### src/rtl/sar_seq_ctrl_if.sv
`default_nettype none
// ============================================================================
// Module   : sar_seq_ctrl_if
// Purpose  : Result hand-off bundle between the SAR sequencer and its consumer.
//            The sequencer (master) publishes the conversion word, its channel,
//            a valid flag and a sticky overrun flag. The consumer (slave) returns
//            result_ready to accept the word.
// Signals  : result       [N_BITS]  last conversion, MSB = first decision
//            result_ch    [SEL_W]   channel the result belongs to
//            result_valid           result available
//            result_ready           consumer accepts result
//            overrun                an unconsumed result was overwritten
// Revision : 1.0 - initial release
// ============================================================================
interface sar_seq_ctrl_if #(
  parameter int N_CH   = 16,
  parameter int N_BITS = 16,
  parameter int SEL_W  = $clog2(N_CH)
);
  logic [N_BITS-1:0] result;
  logic [SEL_W-1:0]  result_ch;
  logic              result_valid;
  logic              result_ready;
  logic              overrun;

  modport master (
    output result,
    output result_ch,
    output result_valid,
    output overrun,
    input  result_ready
  );

  modport slave (
    input  result,
    input  result_ch,
    input  result_valid,
    input  overrun,
    output result_ready
  );
endinterface
`default_nettype wire

### src/rtl/sar_seq_ctrl.sv
`default_nettype none
// ============================================================================
// Module   : sar_seq_ctrl
// Purpose  : SAR ADC sequencer. Generates the INIT/SAMP/CMP/LOGIC phase strobes
//            with programmable lengths, drives the comparator mux select,
//            shifts the selected channel's decisions into an N_BITS word and
//            publishes it through a valid/ready hand-off. Single-shot,
//            continuous and channel-scan operation.
// Ports    : clk, rst_b                 clock, async active-low reset
//            start                      conversion request (ignored while busy)
//            cont_mode, scan_mode       auto-restart / auto-advance channel
//            ch_sel                     starting channel
//            t_init/t_samp/t_cmp/t_logic phase length minus one, in cycles
//            comp_in                    per-channel comparator outputs
//            seq_init..seq_logic        registered phase strobes
//            mux_sel                    active channel
//            busy                       high from INIT until DONE is exited
//            res_if                     result hand-off (master side)
// Revision : 1.0 - initial release
// ============================================================================
module sar_seq_ctrl #(
  parameter int N_CH   = 16,
  parameter int N_BITS = 16,
  parameter int SEL_W  = $clog2(N_CH),
  parameter int CNT_W  = 8
) (
  input  wire              clk,
  input  wire              rst_b,
  input  wire              start,
  input  wire              cont_mode,
  input  wire              scan_mode,
  input  wire [SEL_W-1:0]  ch_sel,
  input  wire [CNT_W-1:0]  t_init,
  input  wire [CNT_W-1:0]  t_samp,
  input  wire [CNT_W-1:0]  t_cmp,
  input  wire [CNT_W-1:0]  t_logic,
  input  wire [N_CH-1:0]   comp_in,
  output logic             seq_init,
  output logic             seq_samp,
  output logic             seq_cmp,
  output logic             seq_logic,
  output logic [SEL_W-1:0] mux_sel,
  output logic             busy,
  sar_seq_ctrl_if.master   res_if
);

  typedef enum logic [2:0] {
    S_IDLE  = 3'd0,
    S_INIT  = 3'd1,
    S_SAMP  = 3'd2,
    S_CMP   = 3'd3,
    S_LOGIC = 3'd4,
    S_DONE  = 3'd5
  } state_t;

  localparam int                 c_bit_w    = (N_BITS > 1) ? $clog2(N_BITS) : 1;
  localparam logic [c_bit_w-1:0] c_last_bit = c_bit_w'(N_BITS - 1);
  localparam logic [SEL_W-1:0]   c_last_ch  = SEL_W'(N_CH - 1);

  // Strobe vector order: {logic, cmp, samp, init}
  localparam logic [3:0] c_strb_none  = 4'b0000;
  localparam logic [3:0] c_strb_init  = 4'b0001;
  localparam logic [3:0] c_strb_samp  = 4'b0010;
  localparam logic [3:0] c_strb_cmp   = 4'b0100;
  localparam logic [3:0] c_strb_logic = 4'b1000;

  state_t             r_state;
  logic [CNT_W-1:0]   r_cnt;
  logic [CNT_W-1:0]   r_t_init;
  logic [CNT_W-1:0]   r_t_samp;
  logic [CNT_W-1:0]   r_t_cmp;
  logic [CNT_W-1:0]   r_t_logic;
  logic [c_bit_w-1:0] r_bit;
  logic [SEL_W-1:0]   r_ch;
  logic [N_BITS-1:0]  r_cap;
  logic [N_BITS-1:0]  r_result;
  logic [SEL_W-1:0]   r_result_ch;
  logic [3:0]         r_strb;
  logic               r_busy;
  logic               r_valid;
  logic               r_overrun;

  logic [CNT_W-1:0]   w_len;
  logic               w_phase_end;
  logic [SEL_W-1:0]   w_start_ch;
  logic [SEL_W-1:0]   w_next_ch;

  // Length of the phase currently being timed (latched copies only, so a
  // register write mid-conversion cannot stretch or cut a phase).
  always_comb begin
    w_len = '0;
    case (r_state)
      S_INIT:  w_len = r_t_init;
      S_SAMP:  w_len = r_t_samp;
      S_CMP:   w_len = r_t_cmp;
      S_LOGIC: w_len = r_t_logic;
      default: w_len = '0;
    endcase
  end

  assign w_phase_end = (r_cnt == w_len);
  // Out-of-range start channel falls back to channel 0.
  assign w_start_ch  = (32'(ch_sel) >= N_CH) ? '0 : ch_sel;
  assign w_next_ch   = (r_ch == c_last_ch) ? '0 : r_ch + 1'b1;

  // Strobes and busy are registered alongside every state change so that
  // each strobe exactly covers its state.
  always_ff @(posedge clk or negedge rst_b) begin
    if (!rst_b) begin
      r_state     <= S_IDLE;
      r_cnt       <= '0;
      r_t_init    <= '0;
      r_t_samp    <= '0;
      r_t_cmp     <= '0;
      r_t_logic   <= '0;
      r_bit       <= '0;
      r_ch        <= '0;
      r_cap       <= '0;
      r_result    <= '0;
      r_result_ch <= '0;
      r_strb      <= c_strb_none;
      r_busy      <= 1'b0;
      r_valid     <= 1'b0;
      r_overrun   <= 1'b0;
    end else begin
      // Consumer acceptance; a DONE load below takes precedence.
      if (res_if.result_ready) begin
        r_valid <= 1'b0;
      end

      case (r_state)
        S_IDLE: begin
          if (start) begin
            r_t_init  <= t_init;
            r_t_samp  <= t_samp;
            r_t_cmp   <= t_cmp;
            r_t_logic <= t_logic;
            r_ch      <= w_start_ch;
            r_overrun <= 1'b0;
            r_cnt     <= '0;
            r_bit     <= '0;
            r_state   <= S_INIT;
            r_strb    <= c_strb_init;
            r_busy    <= 1'b1;
          end
        end

        S_INIT: begin
          if (w_phase_end) begin
            r_cnt   <= '0;
            r_state <= S_SAMP;
            r_strb  <= c_strb_samp;
          end else begin
            r_cnt <= r_cnt + 1'b1;
          end
        end

        S_SAMP: begin
          if (w_phase_end) begin
            r_cnt   <= '0;
            r_state <= S_CMP;
            r_strb  <= c_strb_cmp;
          end else begin
            r_cnt <= r_cnt + 1'b1;
          end
        end

        S_CMP: begin
          if (w_phase_end) begin
            r_cnt   <= '0;
            r_state <= S_LOGIC;
            r_strb  <= c_strb_logic;
          end else begin
            r_cnt <= r_cnt + 1'b1;
          end
        end

        S_LOGIC: begin
          // One decision per LOGIC state, taken on its first cycle; the
          // truncating cast turns the concatenation into a left shift.
          if (r_cnt == '0) begin
            r_cap <= N_BITS'({r_cap, comp_in[r_ch]});
          end
          if (w_phase_end) begin
            r_cnt <= '0;
            r_bit <= r_bit + 1'b1;
            if (r_bit == c_last_bit) begin
              r_state <= S_DONE;
              r_strb  <= c_strb_none;
            end else begin
              r_state <= S_CMP;
              r_strb  <= c_strb_cmp;
            end
          end else begin
            r_cnt <= r_cnt + 1'b1;
          end
        end

        S_DONE: begin
          r_result    <= r_cap;
          r_result_ch <= r_ch;
          r_valid     <= 1'b1;
          if (r_valid && !res_if.result_ready) begin
            r_overrun <= 1'b1;
          end
          if (scan_mode) begin
            r_ch <= w_next_ch;
          end
          r_cnt <= '0;
          r_bit <= '0;
          if (cont_mode) begin
            r_t_init  <= t_init;
            r_t_samp  <= t_samp;
            r_t_cmp   <= t_cmp;
            r_t_logic <= t_logic;
            r_state   <= S_INIT;
            r_strb    <= c_strb_init;
          end else begin
            r_state <= S_IDLE;
            r_strb  <= c_strb_none;
            r_busy  <= 1'b0;
          end
        end

        default: begin
          r_state <= S_IDLE;
          r_strb  <= c_strb_none;
          r_busy  <= 1'b0;
        end
      endcase
    end
  end

  assign seq_init            = r_strb[0];
  assign seq_samp            = r_strb[1];
  assign seq_cmp             = r_strb[2];
  assign seq_logic           = r_strb[3];
  assign mux_sel             = r_ch;
  assign busy                = r_busy;
  assign res_if.result       = r_result;
  assign res_if.result_ch    = r_result_ch;
  assign res_if.result_valid = r_valid;
  assign res_if.overrun      = r_overrun;

endmodule
`default_nettype wire

### src/flat_wrapper.sv
// flat-port wrapper written by rule: the top's interface ports become plain ports
module sar_seq_ctrl_flat 
#(
  parameter int N_CH   = 16,
  parameter int N_BITS = 16,
  parameter int SEL_W  = $clog2(N_CH),
  parameter int CNT_W  = 8
)
  (clk, rst_b, start, cont_mode, scan_mode, ch_sel, t_init, t_samp, t_cmp, t_logic, comp_in, seq_init, seq_samp, seq_cmp, seq_logic, mux_sel, busy, res_if_result, res_if_result_ch, res_if_result_valid, res_if_overrun, res_if_result_ready);
  sar_seq_ctrl_if #(.N_CH(N_CH), .N_BITS(N_BITS), .SEL_W(SEL_W)) res_if_i ();
  input  wire clk;
  input  wire rst_b;
  input  wire start;
  input  wire cont_mode;
  input  wire scan_mode;
  input  wire [SEL_W-1:0] ch_sel;
  input  wire [CNT_W-1:0] t_init;
  input  wire [CNT_W-1:0] t_samp;
  input  wire [CNT_W-1:0] t_cmp;
  input  wire [CNT_W-1:0] t_logic;
  input  wire [N_CH-1:0] comp_in;
  output logic seq_init;
  output logic seq_samp;
  output logic seq_cmp;
  output logic seq_logic;
  output logic [SEL_W-1:0] mux_sel;
  output logic busy;
  output wire logic [$bits(res_if_i.result)-1:0] res_if_result;
  output wire logic [$bits(res_if_i.result_ch)-1:0] res_if_result_ch;
  output wire logic [$bits(res_if_i.result_valid)-1:0] res_if_result_valid;
  output wire logic [$bits(res_if_i.overrun)-1:0] res_if_overrun;
  input wire logic [$bits(res_if_i.result_ready)-1:0] res_if_result_ready;
  assign res_if_result = res_if_i.result;
  assign res_if_result_ch = res_if_i.result_ch;
  assign res_if_result_valid = res_if_i.result_valid;
  assign res_if_overrun = res_if_i.overrun;
  assign res_if_i.result_ready = res_if_result_ready;
  sar_seq_ctrl #(.N_CH(N_CH), .N_BITS(N_BITS), .SEL_W(SEL_W), .CNT_W(CNT_W)) u_core (.clk(clk), .rst_b(rst_b), .start(start), .cont_mode(cont_mode), .scan_mode(scan_mode), .ch_sel(ch_sel), .t_init(t_init), .t_samp(t_samp), .t_cmp(t_cmp), .t_logic(t_logic), .comp_in(comp_in), .seq_init(seq_init), .seq_samp(seq_samp), .seq_cmp(seq_cmp), .seq_logic(seq_logic), .mux_sel(mux_sel), .busy(busy), .res_if(res_if_i));
endmodule
### config.mk
export PLATFORM = asap7
export DESIGN_NAME = sar_seq_ctrl_flat
export DESIGN_NICKNAME = d
export VERILOG_FILES = /design/src/rtl/sar_seq_ctrl_if.sv /design/src/rtl/sar_seq_ctrl.sv /design/src/flat_wrapper.sv
export SDC_FILE = /design/constraint.sdc
export NUM_CORES = 1
export LEC_CHECK = 0
export BUFFER_PORTS_ARGS = -buffer_cell BUFx4_ASAP7_75t_R
export CAP_MARGIN = 15
export CORE_AREA = 3 3 10.9 18.8
export CORNER = BC
export DETAILED_ROUTE_END_ITERATION = 8
export DIE_AREA = 0 0 13.9 21.8
export PLACE_DENSITY = 0.94
export SKIP_CTS_REPAIR_TIMING = 1
export SYNTH_ARGS = -nofsm -noshare
export SYNTH_HDL_FRONTEND = slang
export SYNTH_SLANG_ARGS = --single-unit
### constraint.sdc
# times in ps, capacitances in fF
create_clock -name clk -period 790 [get_ports clk]
set_input_delay 237 -clock clk [delete_from_list [all_inputs] [get_ports clk]]
set_output_delay 237 -clock clk [all_outputs]
set_load 1 [all_outputs]
======== Word level (Yosys, flattened, before mapping) ========
Cells that the tools add are included.
word-level totals
  register bits after elaboration ......... 94
  bits of input ports ..................... 58
  output and inout bits ................... 31
  logic and storage cells ................. 103
operators by class
  add/subtract/negate cells ............... 3
  magnitude comparators ................... 1
  eq/ne operators ......................... 17
  multiplexer cells ....................... 49
  bitwise logic cells ..................... 1
  reductions and logical operators ........ 17
operators by type and width
  kind                                                         count
  2-to-1 mux 8 bit                                             10
  one-hot mux 8 bit (2 select lines)                           4
  2-to-1 mux 4 bit                                             10
  one-hot mux 8 bit (4 select lines)                           1
  one-hot mux 4 bit (6 select lines)                           1
  one-hot mux 8 bit (3 select lines)                           1
  2-to-1 mux 3 bit                                             7
  one-hot mux 3 bit (6 select lines)                           1
  AND reduction 3 bit                                          5
  one-hot mux 4 bit (3 select lines)                           1
  != test 2 x 1 -> 1 bit (second input constant)               5
  2-to-1 mux 1 bit                                             9
  adder 4 x 1 -> 4 bit (second input constant)                 2
  adder 8 x 1 -> 8 bit (second input constant)                 1
  == test 4 bit (second input constant)                        2
  == test 8 bit                                                1
  logical NOT 8 bit                                            1
  != test 2 bit (second input constant)                        4
  one-hot mux 4 bit (2 select lines)                           1
  == test 3 x 2 -> 1 bit (second input constant)               2
  == test 3 bit (second input constant)                        2
  nonzero test 3 bit                                           2
  less-than comparator 4 x 5 -> 1 bit (second input constant)  1
  AND reduction 5 bit                                          1
  11 further kinds                                             13

======== Depth between registers and ports, before layout ========
  depth after elaboration ................. 5
  gate-level depth with buffers ........... 11
  depth with buffers taken out ............ 8

======== Worst setup path after synthesis ========
Ideal clock, no wire load.
  kind .................................... input -> register
  start point ............................. input port start
  end point ............................... register u_core.r_cnt[6]
  library setup time ...................... 14.6 ps
  data arrival time ....................... 414.9 ps
  data required time ...................... 775.4 ps
  slack ................................... 360.5 ps
  stages on the path ...................... 8
  path buffers ............................ 0
  cells stage by stage .................... INVx1 -> AND4x1 -> OR2x2 -> OR3x1 -> OR3x1 -> OR3x1 -> XOR2x2 -> AND2x2
between the ends
  longest elaborated chain between the ends .. 2
RTL lines
  what                           RTL line             RTL
  from (decl)                    flat_wrapper.sv:13   input wire start;
  != test 2 bit (no line)        -
  AND reduction 2 bit (no line)  -
  to (signal assigned)           sar_seq_ctrl.sv:154  r_cnt <= r_cnt + 1'b1;
  to (signal assigned)           sar_seq_ctrl.sv:164  r_cnt <= r_cnt + 1'b1;
  to (signal assigned)           sar_seq_ctrl.sv:174  r_cnt <= r_cnt + 1'b1;
  to (decl)                      sar_seq_ctrl.sv:68   logic [CNT_W-1:0] r_cnt;
Every way passes these cells.
A chain may end at the register's enable or synchronous reset.

======== Worst setup path after layout ========
  start point ............................. register u_core.r_ch[0] (netlist: u_core.mux_sel[0])
  end point ............................... output port mux_sel[0]
RTL lines
  what                    RTL line             RTL
  from (decl)             sar_seq_ctrl.sv:74   logic [SEL_W-1:0] r_ch;
  from (signal assigned)  sar_seq_ctrl.sv:138  r_ch <= w_start_ch;
  from (signal assigned)  sar_seq_ctrl.sv:207  r_ch <= w_next_ch;
  to (decl)               flat_wrapper.sv:26   output logic [SEL_W-1:0] mux_sel;
No word-level cell between the ends.

==> flow_metrics.tcl <==
set metrics [dict create \
    finalInstanceArea_um2 89.2 \
    min-delay-start "u_core.res_if.overrun" \
    combPwrFrac_pct 8.6 \
    fillers 576 \
    drive_above_1_share_pct 26.2 \
    worst-r2r-cell-count 8 \
    async_flop_share_pct 100 \
    area_growth_syn_to_layout_pct 20.6 \
    seqPwrFrac_pct 50.4 \
    drt_wl_total_mm 1.54 \
    place_area_um2 87.7 \
    ys_seq_elements 94 \
    start_kind "flip-flop" \
    gr-usage-m4_pct 2.54 \
    place_congestion 0.552 \
    setup_tns_ps 0 \
    grt-busiest-layer "M3" \
    clock_path_buffers 2 \
    tightest_slew_ps 283 \
    fin_util_pct 74.0 \
    fin_ws_ps 353 \
    grt_max_degree 95 \
    min_period_ps 437 \
    fp-row-count 57 \
    die-height_um 21.8 \
    p_leak_nw 50.3 \
    r2r-end "u_core.r_cnt[6]" \
    synthCells 502 \
    p_switching_uw 75.5 \
    slew_viol_final 0 \
    grt_usage_pct 6.09 \
    ys_seq_area_share_pct 48.2 \
    worstSetupPathType "flip-flop to output port" \
    final_cells 781 \
    finClkSkew_ps 4.71 \
    holdCritPathClass "flip-flop to flip-flop" \
    holdPathStages 1 \
    outcome "finished, final reports clean" \
    drc 0 \
    internal_power_uw 167 \
    diodes 0 \
    cp.required_ps 553 \
    whs_ps 40.3 \
    vias 5122 \
    via_per_inst 6.56 \
    cts_tree "built" \
    drtIter0Drc 154 \
    die_x_um 13.9 \
    grt_pass1_vias 4900 \
    finalCritPeriodShare_pct 55.3 \
    overflow 0 \
    powerDensity_nw_per_um2 2720 \
    max_slew_margin_pct 11.6 \
    synth_area_um2 74.0 \
    dp_cells 765 \
    nets 720 \
    p_clk_share_pct 41.0 \
    firstDrtPassIters 2 \
    post_synth.cell_area_avg_um2 0.147 \
    clkSinkCount 94 \
    finalHoldViolCount 0 \
    setup_viol 0 \
    start_util_pct 61.4 \
    routedWlPerCell_um 1.98 \
    rsz0062_at_grt "no" \
    worst_setup_path_end_kind "output port" \
    peakVddDrop_v 0.00116 \
    grtUsagem2_pct 10.3 \
    die_area_um2 303 \
    maxCapViolations 0 \
    htreeDepth 3 \
    power.total_uw 242 \
    place_ws_ps 332 \
    hold_end "u_core.res_if.overrun" \
    ys_types 34 \
    numCtsBuffers 9 \
    grt_pass1_wl_mm 2.41 \
    cp.arrival_ps 200 \
    grt_util_m3_pct 12.8 \
    io_pins 89 \
    ys_warn_count 1 \
    synth_ff_type "DFFASRHQNx1" \
    hpwl_mm 1.22 \
    rrSetupSlack_ps 402 \
    cts.reportedPaths.clkPinSlew_ps 24 \
    io_buffers 88 \
    worstSkewPairLatency_ps 50 \
    cp_max_fo 18 \
    p_sw_share_pct 31.2 \
    core_area_um2 121 \
    ant_nets 0 \
    rr_startpoint "u_core.r_state[2]" \
    max_freq_mhz 2290 \
    cts_root_buf "BUFx4" \
]
## kinds of logic (layout without fill, tap and decap cells)
| logic type | Yosys count | after routing | synth area share (%) |
|---|---|---|---|
| other | 1 | 94 | 0.0591 |
| DFF | 94 | 94 | 48.2 |
| and+or+nand+nor | 172 | 172 | 21.5 |
| AOI/OAI and AO/OA | 149 | 149 | 22.0 |
| xor gates and xnor gates | 8 | 8 | 1.73 |
| buffers and inverters | 78 | 150 | 6.50 |
## how the worst max path moves through the flow
stage | slack [ps] | from | depth (start not counted) | end
floorplan | 360 | start | 8 | u_core.r_cnt[6]
global placement | 335 | start | 9 | u_core.r_cnt[6]
detailed placement | 332 | start | 9 | u_core.r_cnt[6]
CTS | 352 | u_core.mux_sel[0] | 2 | mux_sel[0]
global route | 345 | u_core.mux_sel[0] | 2 | mux_sel[0]
finish | 353 | u_core.mux_sel[0] | 2 | mux_sel[0]
## area by class of cell
class | count | area (µm²) | share of cell area [%]
clock buffers | 10 | 0.991 | 1.11
multi-input cells | 329 | 33.5 | 37.6
repair buffers | 89 | 9.07 | 10.2
clock inverters | 6 | 0.554 | 0.621
flip-flops and latches | 94 | 35.6 | 39.9
inverters | 45 | 2.01 | 2.26
tie cells | 94 | 4.11 | 4.61
well taps | 114 | 3.32 | 3.73
## synthesized netlist by cell type (2+ instances only)
cell type     n  area share (%)
BUFx2        26             2.6
AND3x1       26             3.1
INVx1        42             2.5
NAND2x1      42             5.0
OAI21x1      12             1.9
NOR2x1       37             4.4
AND5x1        2            0.32
OA21x2       30             4.1
OR2x2         5            0.59
DFFASRHQNx1  94              48
OR4x1        14             1.9
AO211x2       2            0.63
OAI22x1      11             2.2
OA31x2        2            0.59
AND4x1        8             1.1
AOI211x1      2            0.47
AO21x1       59             7.0
BUFx3         2            0.24
BUFx6f        5            0.99
OA211x2       7             1.1
XNOR2x2       3            0.65
AOI22x1       2            0.39
XOR2x2        5             1.1
AND2x2        8            0.95
OR3x1        22             2.6
AOI21x1      19             3.0
NOR3x1        5             1.1
INVx2         3            0.24
NAND2x2       2            0.39
## power by group through the flow
stage / registers, mW / logic, mW / clock network [mW]
2_1_floorplan: 0.126 / 0.00651 / 0
3_3_place_gp: 0.126 / 0.0203 / 0
3_5_place_dp: 0.126 / 0.0205 / 0
4_1_cts: 0.122 / 0.0205 / 0.0995
5_1_grt: 0.122 / 0.0218 / 0.104
6_report: 0.122 / 0.0208 / 0.0994
## worst max-delay path, cell delays in order, from the launching register on
cell and delay [ps]:
DFFASRHQNx1 83, INVx1 37, BUFx4 28
## state kept, by name, summed over array words and instances (netlist names)
| register | cells |
|---|---|
| u_core.r_cap | 16 |
| u_core.res_if.result | 16 |
| u_core.r_cnt | 8 |
| u_core.r_t_cmp | 8 |
| u_core.r_t_init | 8 |
| u_core.r_t_logic | 8 |
| u_core.r_t_samp | 8 |
| u_core.mux_sel | 4 |
| u_core.r_bit | 4 |
| u_core.r_strb | 4 |
| u_core.res_if.result_ch | 4 |
| u_core.r_state | 3 |
| u_core.busy | 1 |
| u_core.res_if.overrun | 1 |
| u_core.res_if.result_valid | 1 |
## cells in the final DEF, fill, tap and decap left out, drive strengths merged, types with 3 or more instances in the layout
master,netlist,routed
BUF,33,99
DFFASRHQN,94,94
TIEHI,1,94
AO21,60,60
INV,45,51
NAND2,44,44
NOR2,37,37
OA21,30,30
AND3,26,26
OR3,22,22
AOI21,19,19
OR4,14,14
OAI21,12,12
OAI22,11,11
AND4,8,8
AND2,8,8
OA211,7,7
OR2,5,5
NOR3,5,5
XOR2,5,5
XNOR2,3,3
## metal layers
| layer | vias to the layer above | wire, µm | share of wire (%) |
|---|---|---|---|
| M7 | - | 0 | 0 |
| M2 | 2819 | 430 | 28 |
| M1 | 1940 | - | - |
| M5 | 0 | 143 | 9.3 |
| M6 | 0 | 0 | 0 |
| M4 | 71 | 157 | 10 |
| M3 | 292 | 812 | 53 |
Note: power is estimated with default switching activity, not from simulation.
